### config.mk
export PLATFORM = asap7
export DESIGN_NAME = alarm_ctrl
export DESIGN_NICKNAME = d
export VERILOG_FILES = /design/src/rtl/alarm_pkg.sv /design/src/rtl/alarm_ctrl_bcd2_inc.sv /design/src/rtl/alarm_ctrl.sv
export SDC_FILE = /design/constraint.sdc
export NUM_CORES = 1
export LEC_CHECK = 0
export ABC_CLOCK_PERIOD_IN_PS = 220
export BUFFER_PORTS_ARGS = -buffer_cell BUFx2_ASAP7_75t_R
export CAP_MARGIN = 5
export CORE_AREA = 3 3 13.6 13.8
export CORNER = BC
export CTS_BUF_LIST = BUFx4_ASAP7_75t_R BUFx8_ASAP7_75t_R BUFx16f_ASAP7_75t_R
export DETAILED_ROUTE_END_ITERATION = 7
export DIE_AREA = 0 0 16.6 16.8
export SLEW_MARGIN = 0
export SYNTH_ARGS = -nofsm -noshare
export SYNTH_HDL_FRONTEND = slang
export SYNTH_SLANG_ARGS = --single-unit
### constraint.sdc
# times in ps, capacitances in fF
create_clock -name CLK -period 220 [get_ports CLK]
set_clock_uncertainty 10 [all_clocks]
set_input_delay 44 -clock CLK [delete_from_list [all_inputs] [get_ports CLK]]
set_output_delay 44 -clock CLK [all_outputs]
set_load 5 [all_outputs]
### src/rtl/alarm_pkg.sv
// Shared encodings and limits for the alarm controller.
// States, BCD wrap limits and the ring/snooze counter width.
package alarm_pkg;

  typedef enum logic [2:0] {
    ST_IDLE    = 3'd0,
    ST_SETMIN  = 3'd1,
    ST_SETHOUR = 3'd2,
    ST_RING    = 3'd3,
    ST_SNOOZE  = 3'd4
  } state_t;

  localparam logic [7:0] MIN_MAX  = 8'h59;
  localparam logic [7:0] HOUR_MAX = 8'h23;
  localparam int         CNT_W    = 12;

endpackage

### src/rtl/alarm_ctrl_bcd2_inc.sv
// Two-digit BCD incrementer (combinational); wraps to 00 once the value reaches MAX.
module bcd2_inc #(
  parameter logic [7:0] MAX = 8'h59
) (
  input  logic [7:0] val,
  output logic [7:0] nxt
);

  always_comb begin
    nxt = 8'h00;
    if (val == MAX)
      nxt = 8'h00;
    else if (val[3:0] == 4'h9)
      nxt = {val[7:4] + 4'h1, 4'h0};
    else
      nxt = {val[7:4], val[3:0] + 4'h1};
  end

endmodule

### src/rtl/alarm_ctrl.sv
// Alarm controller: BCD alarm time entry, match detection, buzzer ring with auto-stop.
// Optional snooze state is built in when ALARM_SNOOZE_EN is defined.
//
// state      | meaning
// ST_IDLE    | showing clock time; arm toggle; waits for a match
// ST_SETMIN  | editing alarm minutes (minute digits blink)
// ST_SETHOUR | editing alarm hours (hour digits blink)
// ST_RING    | buzzer follows SIG2HZ until timeout or user stop
// ST_SNOOZE  | buzzer silent, counting down to the next ring
module alarm_ctrl
  import alarm_pkg::*;
#(
  parameter int RINGSEC   = 60,
  parameter int SNOOZEMIN = 5
) (
  input  logic       CLK,
  input  logic       RST,
  input  logic       SIG2HZ,
  input  logic       SECTICK,
  input  logic       ALMSET,
  input  logic       SELECT,
  input  logic       ADJUST,
  input  logic       ALMONOFF,
  input  logic [7:0] CURHOUR,
  input  logic [7:0] CURMIN,
  output logic [7:0] ALMHOUR,
  output logic [7:0] ALMMIN,
  output logic       ALMHOURON,
  output logic       ALMMINON,
  output logic       ALMDISP,
  output logic       ARMED,
  output logic       BUZZER
);

  localparam logic [CNT_W-1:0] RING_LAST   = CNT_W'(RINGSEC - 1);
  localparam logic [CNT_W-1:0] SNOOZE_LAST = CNT_W'(SNOOZEMIN * 60 - 1);

  state_t             state;
  logic [7:0]         almhour;
  logic [7:0]         almmin;
  logic               armed;
  logic               fired;
  logic [CNT_W-1:0]   cnt;
  logic [CNT_W-1:0]   cnt_last;
  logic [7:0]         min_nxt;
  logic [7:0]         hour_nxt;
  logic               match;

  bcd2_inc #(.MAX(MIN_MAX))  u_min_inc  (.val(almmin),  .nxt(min_nxt));
  bcd2_inc #(.MAX(HOUR_MAX)) u_hour_inc (.val(almhour), .nxt(hour_nxt));

  assign match    = (CURHOUR == almhour) && (CURMIN == almmin);
  assign cnt_last = (state == ST_SNOOZE) ? SNOOZE_LAST : RING_LAST;

  always_ff @(posedge CLK) begin
    if (!RST) begin
      state   <= ST_IDLE;
      almhour <= 8'h00;
      almmin  <= 8'h00;
      armed   <= 1'b0;
      fired   <= 1'b0;
      cnt     <= '0;
    end else begin
      // fired tracks the matching minute so each minute can trigger at most once
      fired <= match;
      case (state)
        ST_IDLE: begin
          if (ALMONOFF)
            armed <= ~armed;
          if (ALMSET)
            state <= ST_SETMIN;
          else if (armed && match && !fired) begin
            state <= ST_RING;
            cnt   <= '0;
          end
        end
        ST_SETMIN: begin
          if (ALMSET)
            state <= ST_IDLE;
          else if (SELECT)
            state <= ST_SETHOUR;
          else if (ADJUST)
            almmin <= min_nxt;
        end
        ST_SETHOUR: begin
          if (ALMSET)
            state <= ST_IDLE;
          else if (SELECT)
            state <= ST_SETMIN;
          else if (ADJUST)
            almhour <= hour_nxt;
        end
        ST_RING: begin
          if (ALMONOFF || ADJUST || ALMSET)
            state <= ST_IDLE;
          else if (SELECT) begin
`ifdef ALARM_SNOOZE_EN
            state <= ST_SNOOZE;
            cnt   <= '0;
`else
            state <= ST_IDLE;
`endif
          end else if (SECTICK) begin
            if (cnt == cnt_last)
              state <= ST_IDLE;
            else
              cnt <= cnt + 1'b1;
          end
        end
`ifdef ALARM_SNOOZE_EN
        ST_SNOOZE: begin
          if (ALMONOFF || ALMSET)
            state <= ST_IDLE;
          else if (SECTICK) begin
            if (cnt == cnt_last) begin
              state <= ST_RING;
              cnt   <= '0;
            end else
              cnt <= cnt + 1'b1;
          end
        end
`endif
        default: state <= ST_IDLE;
      endcase
    end
  end

  assign ALMHOUR   = almhour;
  assign ALMMIN    = almmin;
  assign ARMED     = armed;
  assign ALMDISP   = (state == ST_SETMIN) || (state == ST_SETHOUR);
  assign ALMMINON  = ~((state == ST_SETMIN) && SIG2HZ);
  assign ALMHOURON = ~((state == ST_SETHOUR) && SIG2HZ);
  assign BUZZER    = (state == ST_RING) && SIG2HZ;

endmodule

### Word-level counts from Yosys, hierarchy flattened

Index checks and enable logic that the tools add are counted.

| storage, ports and cells | value |
|---|---|
| register bits | 33 |
| input port bits | 24 |

| operators by class | value |
|---|---|
| $add $sub $neg | 5 |
| equal/unequal tests | 22 |
| multiplexer cells | 23 |
| bitwise operators | 5 |
| reductions and logical operators | 21 |

Operator list:

| kind | number |
|---|---|
| 12-bit 2-to-1 mux | 6 |
| 8-bit 2-to-1 mux | 4 |
| 3-bit 2-to-1 mux | 10 |
| 12-bit one-hot mux with 2 select lines | 1 |
| 4-bit by 1-bit adder with 4-bit output, second input constant | 4 |
| 8-bit == test | 2 |
| 5-bit AND reduction | 3 |
| 12-bit by 1-bit adder with 12-bit output, second input constant | 1 |
| 12-bit by 9-bit == test with 1-bit output | 1 |
| 2-bit inequality test, second input constant | 6 |
| 3-bit one-hot mux with 4 select lines | 1 |
| 9-bit 2-to-1 mux | 1 |
| 3-bit inequality test, second input constant | 3 |
| 4-bit == test, second input constant | 2 |
| 8-bit by 6-bit == test with 1-bit output, second input constant | 1 |
| 8-bit by 7-bit == test with 1-bit output, second input constant | 1 |
| 4-bit inequality test, second input constant | 2 |
| 4-bit AND reduction | 2 |
| 7-bit AND reduction | 1 |
| 3-bit by 2-bit == test with 1-bit output, second input constant | 2 |
| 1-bit logical AND | 6 |
| 2-bit nonzero test | 3 |
| 1-bit NOT | 5 |
| 3-bit by 1-bit == test with 1-bit output, second input constant | 1 |
| other kinds (5) | 7 |

### Depth between registers and ports, before layout

Gate-level depths: netlist of run 1.

| depth | value |
|---|---|
| depth after elaboration | 8 |
| mapped depth | 8 |
| depth with buffers taken out | 6 |

### Modules after synthesis

A second synthesis of run 1 with hierarchy kept.

| unflattened totals | value |
|---|---|
| cell total of the unflattened synthesis | 278 |
| area total of the unflattened synthesis | 32.776 um^2 |

Modules (own cells, without submodules):

| module | times used | cells an instance | area an instance (um^2) | sequential area each (um^2) |
|---|---|---|---|---|
| alarm_ctrl | 1 | 228 | 27.775 | 9.331 |
| bcd2_inc at u_hour_inc | 1 | 26 | 2.610 | 0.000 |
| bcd2_inc at u_min_inc | 1 | 24 | 2.391 | 0.000 |

### Worst setup path after synthesis of run 1

OpenSTA, ideal clock, no wires.

| path | value |
|---|---|
| path kind | register to register |
| start | register cnt[1] |
| end | register cnt[10] |
| setup time | 12.9 ps |
| arrival time | 206.0 ps |
| data required time | 197.1 ps |
| path slack | -8.9 ps |
| stages on the path, launching flop included | 6 |
| buffers on the path | 0 |
| clock period less this slack | 228.9 ps |
| path through | DFFHQNx1 -> OR5x1 -> OR5x2 -> OR4x1 -> OA211x2 -> AOI211x1 |

| on the way | value |
|---|---|
| longest elaborated chain between the ends | 6 |

Ends and longest elaborated chain:

| item | line | source |
|---|---|---|
| start: declaration | alarm_ctrl.sv:43 | `logic [CNT_W-1:0] cnt;` |
| start signal: assignment | alarm_ctrl.sv:107 | `cnt <= cnt + 1'b1;` |
| 12-bit by 1-bit adder with 12-bit output | alarm_ctrl.sv:107 |  |
| 12-bit 2-to-1 mux | alarm_ctrl.sv:104 | `if (cnt == cnt_last)` |
| 12-bit 2-to-1 mux | alarm_ctrl.sv:103 | `end else if (SECTICK) begin` |
| 12-bit 2-to-1 mux | alarm_ctrl.sv:96 | `else if (SELECT) begin` |
| 12-bit 2-to-1 mux | alarm_ctrl.sv:94 | `if (ALMONOFF \|\| ADJUST \|\| ALMSET)` |
| 12-bit one-hot mux with 2 select lines | alarm_ctrl.sv:66 | `case (state)` |

Parallel ways exist; a longest one is shown, timed or not. The select of a mux whose other input is x is not followed.
A chain may end at the register's enable or synchronous reset.

### Worst setup path in the final report of run 1

| path | value |
|---|---|
| start | register state[1] |
| end | register almmin[7] (netlist: ALMMIN[7]) |

| on the way | value |
|---|---|
| longest elaborated chain between the ends | 2 |

Ends and longest elaborated chain:

| item | line | source |
|---|---|---|
| start: declaration | alarm_ctrl.sv:38 | `state_t state;` |
| start signal: assignment | alarm_ctrl.sv:57 | `state <= ST_IDLE;` |
| start signal: assignment | alarm_ctrl.sv:71 | `state <= ST_SETMIN;` |
| start signal: assignment | alarm_ctrl.sv:73 | `state <= ST_RING;` |
| 3-bit by 1-bit == test with 1-bit output | alarm_ctrl.sv:66 |  |
| 5-bit AND reduction (no line) | n/a |  |
| end signal: assignment | alarm_ctrl.sv:83 | `almmin <= min_nxt;` |
| end: declaration | alarm_ctrl.sv:40 | `logic [7:0] almmin;` |

Every way passes these cells.

==> results.yml, run 1 <==
die:
  start_util: 0.285
  die_h_um: 16.8
  row_count: 39
  core_um2: 111
  io-pin-count: 45
  die-width_um: 16.6
  die_area_um2: 279
synth:
  synth.avg_cell_area_um2: 0.120
  syn_nets: 287
  yosys.area.top_type: "DFFHQNx1"
  syn_inst: 263
  synth_area_um2: 31.6
  ys_types: 33
  synth.top_cells.by_area: "DFFHQNx1 30%, XOR2x2 8.6%, NAND2x1 6.4%, OAI21x1 5.5%, OR3x1 5.3%"
  synth_top_area_share: 0.295
  synth-warning-count: 1
  ys_seq_area_frac: 0.295
  synth-seq-cells: 32
critical_path:
  startpoint_type: "flip-flop"
  end_kind: "flip-flop"
  crit_type: "reg2reg"
  cp.arrival_ps: 241
  path_max_fanout: 6
  cp.required_ps: 245
grt:
  grt_pass1_vias: 2449
  track_usage: 0.0319
  grt_start_max_net_pins: 15
  gr-total-overflow: 0
  grt_pass1_wl_um: 1170
flow_run:
  drv_cap: 0
final_layout:
  fillCellCount: 544
  drive_gt1_frac: 0.463
  seq_area_um2: 9.36
  synthToLayoutAreaGrowth_pct: 31.3
  final_area_um2: 41.5
  fin_util: 0.374
  n_antenna_cell: 0
  layout_common_cells: "47 x BUFx3, 43 x BUFx2, 32 x INVx1"
  layout.nets: 373
  multi_input_comb_area_um2: 20.0
  layout_commonest_cell: "BUFx3"
timing:
  setup-violations-final: 0
  max_clock_freq_mhz: 4630
  fin_ws_ps: 3.91
  tightest_slew_ps: 51.6
  maxSlewViolCount: 0
  rsz0062_at_grt: "false"
  period_minus_slack_ps: 216
  relSlewSlack: 0.839
  final.period_utilization: 0.982
  hold_violations: 0
  setup_tns_ps: 0
cts:
  htreeDepth: 2
  cts_made_buffers: 5
  clk_pin_slew_worst_paths_ps: 17
  cts_sinks: 32
  clockBufferDepth: 2
  ctsHoldBuffers: 0
  cts_root_buf: "BUFx4"
  cts_tree: "done"
  clock_latency_ps: 41
drt:
  postRouteWirelength_um: 755
  drc_errors: 0
  avgRoutedWirePerCell_um: 1.76
  drtPass1Iterations: 2
  vias: 2522
  via_per_inst: 5.89
  ant_nets: 0
  drt_iter0_markers: 16
power:
  clkPwrFrac: 0.340
  switchingPower_mw: 0.116
  max-vdd-ir-drop_mv: 3.96
  seqPwrFrac: 0.514
  swShare: 0.269
  p_leak_nw: 31.1
  p_comb_frac: 0.147
  p_per_area_mw_per_mm2: 10400
  p_int_mw: 0.317
worst_hold_path:
  hold_class: "in2reg"
outcome:
  outcome: "finished clean"
place:
  dpl.hpwl_um: 632
  post-place-ws_ps: -10.0
  port_buffers: 44
  place.gp.congestion: 0.528
  place_area_um2: 39.8
[Yosys cell counts]
| master | number |
|---|---|
| AND2x2 | 12 |
| AND3x1 | 12 |
| AND4x1 | 5 |
| AND5x1 | 2 |
| AND5x2 | 1 |
| AO21x1 | 16 |
| AO32x1 | 3 |
| AOI211x1 | 2 |
| AOI21x1 | 4 |
| AOI22x1 | 1 |
| BUFx2 | 7 |
| BUFx3 | 6 |
| BUFx6f | 1 |
| DFFHQNx1 | 32 |
| INVx1 | 32 |
| INVx2 | 1 |
| NAND2x1 | 23 |
| NAND3x1 | 3 |
| NOR2x1 | 13 |
| NOR3x1 | 1 |
| OA211x2 | 5 |
| OA21x2 | 11 |
| OAI21x1 | 15 |
| OR2x2 | 6 |
| OR3x1 | 19 |
| OR3x4 | 1 |
| OR4x1 | 2 |
| OR4x2 | 1 |
| OR5x1 | 6 |
| OR5x2 | 1 |
| XNOR2x1 | 1 |
| XNOR2x2 | 1 |
| XOR2x2 | 17 |
[power groups by stage]
stage / Clock (mW) / Combinational [mW] / Sequential, mW
after detailed placement: 0 / 0.0609 / 0.231
final: 0.147 / 0.0636 / 0.222
after global routing: 0.156 / 0.0662 / 0.222
after floorplan: 0 / 0.0399 / 0.230
after CTS: 0.149 / 0.0626 / 0.223
after global placement: 0 / 0.0607 / 0.231
[per-layer routing]
metal,wire [µm],track usage,vias to the layer above
M6,0,0,0
M5,24,0.00865,0
M1,-,-,1065
M4,125,0.0309,23
M7,0,0,-
M2,245,0.0534,1321
M3,360,0.0638,113
[critical path, cell delays in order, from the launching register on]
cell and delay (ps):
DFFHQNx1 40, BUFx3 16, INVx2 5, OR5x1 39, OR5x1 45, OR3x1 28
XNOR2x1 9, AND2x2 16
[final cells by class]
cell class,count,share of cell area
inverter,33,0.0351
timing repair buffer,93,0.185
multi-input combinational,184,0.482
clock inverter,3,0.00527
tap,78,0.0548
sequential,32,0.226
clock buffer,5,0.0123
[what timing repair did]
item / in CTS / in global routing
setup buffers: 2 / 7
endpoints found under the setup margin: 1 / 9
pin swaps: 0 / 4
gates resized for setup: 0 / 2
[cell families after synthesis]
group | count (synthesis) | share of synthesized area
AOI/OAI and AO/OA | 57 | 0.195
xor gates and xnor gates | 19 | 0.0969
buffers and inverters | 47 | 0.0835
DFF | 32 | 0.295
and+or+nand+nor | 108 | 0.329
[state kept, by name, summed over array words and instances (netlist names)]
name,count
state,2
ALMMIN,8
ALMHOUR,8
cnt,12
fired,1
ARMED,1
[per-stage QoR]
| stage | hold WS (ps) | std cells | power [mW] |
|---|---|---|---|
| 6_report | 21.7 | 428 | 0.433 |
| 5_1_grt | 21.5 | 428 | 0.445 |
| 4_1_cts | 20.5 | 421 | 0.435 |
| 3_5_place_dp | 37.5 | 411 | 0.292 |
| 3_3_place_gp | 37.0 | 411 | 0.292 |
| 2_1_floorplan | 28.7 | 263 | 0.270 |
[path summary, 6_finish.rpt]
| kind | from | end | slack (ps) | cells past startpoint |
|---|---|---|---|---|
| max | state[1] | ALMMIN[7] | 4 | 7 |
| min | RST | ALMMIN[2] | 22 | 2 |
| max reg2reg | state[1] | ALMMIN[7] | 4 | 7 |
| min reg2reg | cnt[10] | cnt[10] | 37 | 1 |
Power figures use the tool's default switching activity.
==> run 2, diff against run 1 <==
- CELL_PAD_IN_SITES_DETAIL_PLACEMENT: unset -> 0
- CELL_PAD_IN_SITES_GLOBAL_PLACEMENT: unset -> 1
- PLACE_DENSITY_LB_ADDON: unset -> 0.1
==> results.yml, run 2 (synthesis gave the netlist of run 1 again) <==
critical_path:
  crit_end: "cnt[10]"
  cp.arrival_ps: 236
  crit_type: "reg2reg"
  startpoint_type: "flip-flop"
  r2r-start: "cnt[5]"
  path_max_fanout: 4
  r2r-end: "cnt[10]"
  end_kind: "flip-flop"
  worst-r2r-cell-count: 5
  r2r_setup_slack_ps: 5
  critPathLaunch: "cnt[5]"
  cp.required_ps: 242
final_layout:
  drive_gt1_frac: 0.469
  layout_commonest_cell: "BUFx3"
  fin_util: 0.376
  n_antenna_cell: 0
  largest_reg_flops: 12
  fillCellCount: 604
  final_cells: 432
  synthToLayoutAreaGrowth_pct: 32.0
  regMostFlops: "cnt"
  layout.nets: 377
  layout_common_cells: "52 x BUFx3, 42 x BUFx2, 32 x INVx1"
cts:
  ctsHoldBuffers: 0
  clock_latency_ps: 42
  cts_sinks: 32
  cts_tree: "done"
  cts_root_buf: "BUFx4"
  clk_pin_slew_worst_paths_ps: 16
  cts_made_buffers: 5
  clockBufferDepth: 2
  htreeDepth: 2
grt:
  top_usage_layer: "M2"
  grt_use_m3: 0.0600
  gr-total-overflow: 0
  track_usage: 0.0339
  grt_start_max_net_pins: 15
  grtUsagem2: 0.0699
  grt_pass1_wl_um: 1220
  grt_pass1_vias: 2458
  grtUsagem4: 0.0254
timing:
  final.period_utilization: 0.975
  hold_violations: 0
  relSlewSlack: 0.844
  period_minus_slack_ps: 215
  max_clock_freq_mhz: 4660
  maxSlewViolCount: 0
  setup-violations-final: 0
  whs_ps: 20.2
  tightest_slew_ps: 50.1
  setup_tns_ps: 0
drt:
  vias: 2491
  ant_nets: 0
  via_per_inst: 5.77
  drt_iter0_markers: 11
  drc_errors: 0
  avgRoutedWirePerCell_um: 1.80
  postRouteWirelength_um: 779
  drtPass1Iterations: 4
place:
  dpl.hpwl_um: 655
  place.gp.congestion: 0.516
  post-place-cells: 421
  port_buffers: 44
worst_hold_path:
  min-delay-start: "RST"
  hold_class: "in2reg"
power:
  swShare: 0.254
  switchingPower_mw: 0.111
  p_per_area_mw_per_mm2: 10400
  clkPwrFrac: 0.345
  max-vdd-ir-drop_mv: 2.70
  p_comb_frac: 0.142
  p_int_mw: 0.324
  p_leak_nw: 31.6
  seqPwrFrac: 0.514
die:
  io-pin-count: 45
  row_count: 39
  die-width_um: 16.6
  die_h_um: 16.8
  start_util: 0.285
  core_um2: 111
  die_area_um2: 279
outcome:
  outcome: "finished clean"
flow_run:
  drv_cap: 0
-- run 2: changes by cell type in the layout (fill, tap and decap cells not counted) --
cell | previous run | this run
INVx3 | 0 | 1
BUFx2 | 43 | 42
AND5x1 | 0 | 1
OR4x1 | 2 | 1
INVx5 | 1 | 0
BUFx3 | 47 | 52
AND5x2 | 3 | 2
BUFx4 | 5 | 6
INVx2 | 3 | 2
OR4x2 | 1 | 2
-- run 2: cell type report --
type	instances	area, µm²	area share
multi-input combinational	184	19.8	0.475
inverter	33	1.46	0.0350
clock buffer	6	0.612	0.0147
timing repair buffer	97	8.05	0.193
sequential	32	9.36	0.224
clock inverter	2	0.131	0.00315
tap	78	2.27	0.0545
-- run 2: worst min path at each step --
stage,end,slack [ps],depth (start not counted)
global route,ARMED,21,2
CTS,ARMED,20,2
finish,ARMED,20,2
floorplan,cnt[5],29,1
detailed placement,cnt[4],37,2
global placement,cnt[0],37,2
-- run 2: power by group through the flow --
stage	clock network (mW)	registers (mW)	logic, mW
after floorplan	0	0.230	0.0399
after global placement	0	0.231	0.0621
after detailed placement	0	0.231	0.0619
after CTS	0.153	0.223	0.0633
after global routing	0.160	0.223	0.0650
final	0.150	0.223	0.0615
-- run 2: timing repair --
| item | CTS | global route |
|---|---|---|
| resized for setup | 2 | 1 |
| setup buffers | 2 | 3 |
| pin swaps | 0 | 4 |
| endpoints found under the setup margin | 1 | 12 |
-- run 2: critical path, stage by stage (launching register included) --
cell and delay [ps]:
DFFHQNx1 39, OR5x1 41, OR5x2 46, OR4x1 29, OA211x2 29, AOI211x1 10
-- run 2: through the flow --
stage	instance area (µm²)	total power [mW]	setup slack [ps]
2_1_floorplan	31.8	0.270	-2.17
3_3_place_gp	40.6	0.293	-5.80
3_5_place_dp	40.6	0.293	-6.30
4_1_cts	41.6	0.439	0.668
5_1_grt	41.7	0.448	-1.19
6_report	41.7	0.435	5.46
-- run 2: routing by layer --
metal / routed length, µm / vias to the layer above
M1: - / 1072
M2: 312 / 1311
M3: 335 / 85
M4: 102 / 23
M5: 30 / 0
M6: 0 / 0
M7: 0 / -
==> run 3, diff against run 2 <==
- CORE_AREA: 3 3 13.6 13.8 -> 3 3 13.8 14
- CTS_BUF_LIST: BUFx4_ASAP7_75t_R BUFx8_ASAP7_75t_R BUFx16f_ASAP7_75t_R -> unset
- DIE_AREA: 0 0 16.6 16.8 -> 0 0 16.8 17
- SYNTH_HIERARCHICAL: unset -> 1
- SYNTH_MINIMUM_KEEP_SIZE: unset -> 0
==> results.yml, run 3 <==
timing:
  setup-violations-final: 12
  setup_tns_ps: -103
  relSlewSlack: 0.774
  fin_ws_ps: -13.6
  hold_violations: 0
  period_minus_slack_ps: 234
  maxSlewViolCount: 0
  max_clock_freq_mhz: 4280
  rsz0062_at_grt: "true"
  tightest_slew_ps: 72.2
  whs_ps: 26.3
  final.period_utilization: 1.06
grt:
  grt_start_max_net_pins: 28
  grt_pass1_wl_um: 1320
  grt_pass1_vias: 2546
  gr-total-overflow: 0
  track_usage: 0.0362
drt:
  drt_iter0_markers: 62
  drtPass1Iterations: 4
  dr_wl_m4_um: 84
  ant_nets: 0
  avgRoutedWirePerCell_um: 1.92
  via_per_inst: 6.13
  dr_wl_m3_um: 383
  vias: 2765
  wl_m2_um: 354
  postRouteWirelength_um: 866
  drc_errors: 0
cts:
  cts_root_buf: "BUFx4"
  clk_pin_slew_worst_paths_ps: 17
  cts_sinks: 32
  cts_tree: "done"
  clock_latency_ps: 42
  cts_made_buffers: 5
  htreeDepth: 2
  clockBufferDepth: 2
power:
  max-vdd-ir-drop_mv: 4.74
  seqPwrFrac: 0.407
  p_int_mw: 0.414
  power.total_mw: 0.587
  switchingPower_mw: 0.173
  clkPwrFrac: 0.299
  swShare: 0.295
  p_leak_nw: 32.1
  p_per_area_mw_per_mm2: 13600
  p_comb_frac: 0.294
die:
  die_area_um2: 286
  row_count: 39
  core_um2: 113
  die_h_um: 17
  io-pin-count: 45
  die-width_um: 16.8
  start_util: 0.290
synth:
  syn_inst: 278
  synth_top_area_share: 0.285
  synth.top_cells.by_area: "DFFHQNx1 28%, INVx1 6.7%, OA211x2 6.4%, XNOR2x2 6.4%, AO32x1 5.7%"
  ys.flop_type: "DFFHQNx1"
  synth.avg_cell_area_um2: 0.118
  async_reset_ff_frac: 0
  synth_area_um2: 32.8
  ys_types: 33
  ys_seq_area_frac: 0.285
  synth-warning-count: 34
  synth-seq-cells: 32
  yosys.area.top_type: "DFFHQNx1"
  syn_nets: 302
  netlist_top_cells_count: "50 x INVx1, 32 x DFFHQNx1, 20 x NAND2x1"
  yosysMostFrequentCell: "INVx1"
final_layout:
  final_cells: 451
  layout_commonest_cell: "BUFx3"
  synthToLayoutAreaGrowth_pct: 31.4
  layout.nets: 396
  fin_util: 0.381
  largest_reg_flops: 12
  fillCellCount: 594
  n_antenna_cell: 0
  drive_gt1_frac: 0.461
  regMostFlops: "cnt"
  layout_common_cells: "57 x BUFx3, 50 x INVx1, 43 x BUFx2"
  final_area_um2: 43.1
worst_hold_path:
  hold_end: "state[1]"
  hold_depth: 4
  hold_class: "in2reg"
  min-delay-start: "ALMSET"
critical_path:
  critPathLaunch: "ALMMIN[0]"
  slowest_stage: "OR5x2"
  cp_num_buf_inv: 1
  r2r_setup_slack_ps: -14
  r2r-start: "ALMMIN[0]"
  worst-r2r-cell-count: 7
  end_kind: "flip-flop"
  path_max_fanout: 6
  startpoint_type: "flip-flop"
  critical_path.cell_chain: "XNOR2x1 -> OR4x1 -> OR5x1 -> OR5x2 -> BUFx3 -> NAND2x1 -> AO221x1"
  crit_family: "simple AND/OR/NAND/NOR gates"
  cp.arrival_ps: 258
  crit_type: "reg2reg"
  cp.required_ps: 244
  slowest_delay_ps: 47
  r2r-end: "cnt[2]"
place:
  dpl.hpwl_um: 680
  post-place-cells: 433
  place_area_um2: 41.2
  post-place-ws_ps: -43.9
  port_buffers: 44
  place.gp.congestion: 0.514
outcome:
  violations: "negative setup slack"
  outcome: "complete, but fails checks"
flow_run:
  drv_cap: 0
## run 3: cell count changes after synthesis, sizes merged, moves of 4 or more
cell / delta
OR3: -10
INV: +21
AO32: +13
OA211: +13
OAI21: -14
AND2: -6
OR4: +4
XNOR2: +20
AND4: +9
XOR2: -13
OA21: -6
NOR2: -7
## run 3: per-layer routing
metal	vias to the layer above	track usage	part of all wire
M1	1149	-	-
M2	1474	0.0752	0.41
M3	115	0.0678	0.44
M4	27	0.0213	0.097
M5	0	0.0126	0.051
M6	0	0	0
M7	-	0	0
## run 3: final cells by class
type                       instances  area, µm²  share of cell area
tap                               78       2.27              0.0528
clock buffer                       7      0.816              0.0190
clock inverter                     1     0.0729             0.00169
sequential                        32       9.33               0.217
multi-input combinational        179       20.0               0.464
timing repair buffer             100       8.19               0.190
inverter                          54       2.42              0.0562
## run 3: timing repair
item	4_1_cts	5_1_grt
hold buffers	0	0
gates resized for setup	1	2
pin swaps	3	4
gates cloned	1	0
setup buffers	7	2
endpoints found under the setup margin	15	16
## run 3: worst max-delay path by stage
stage                     endpoint  cells after the start
after floorplan             cnt[8]                      7
after global placement      cnt[2]                      8
after detailed placement    cnt[6]                      8
after CTS                   cnt[2]                      7
after global routing        cnt[2]                      7
final                       cnt[2]                      7
## run 3: power by group through the flow
| stage | registers [mW] | clock network, mW | logic, mW |
|---|---|---|---|
| after floorplan | 0.247 | 0 | 0.113 |
| after global placement | 0.248 | 0 | 0.158 |
| after detailed placement | 0.248 | 0 | 0.157 |
| after CTS | 0.239 | 0.180 | 0.173 |
| after global routing | 0.240 | 0.186 | 0.182 |
| final | 0.239 | 0.176 | 0.173 |
## run 3: kinds of logic (layout without fill, tap and decap cells)
logic type,Yosys count,in the layout,synth area share
simple gates,89,90,0.259
buf+inv,68,162,0.110
xor+xnor,26,26,0.132
flops,32,32,0.285
compound gates,63,63,0.215
## run 3: worst register-to-register path, stage by stage, from the launching register on
cell      delay, ps
DFFHQNx1         44
XNOR2x1          18
OR4x1            27
OR5x1            33
OR5x2            47
BUFx3            19
NAND2x1           7
AO221x1          22
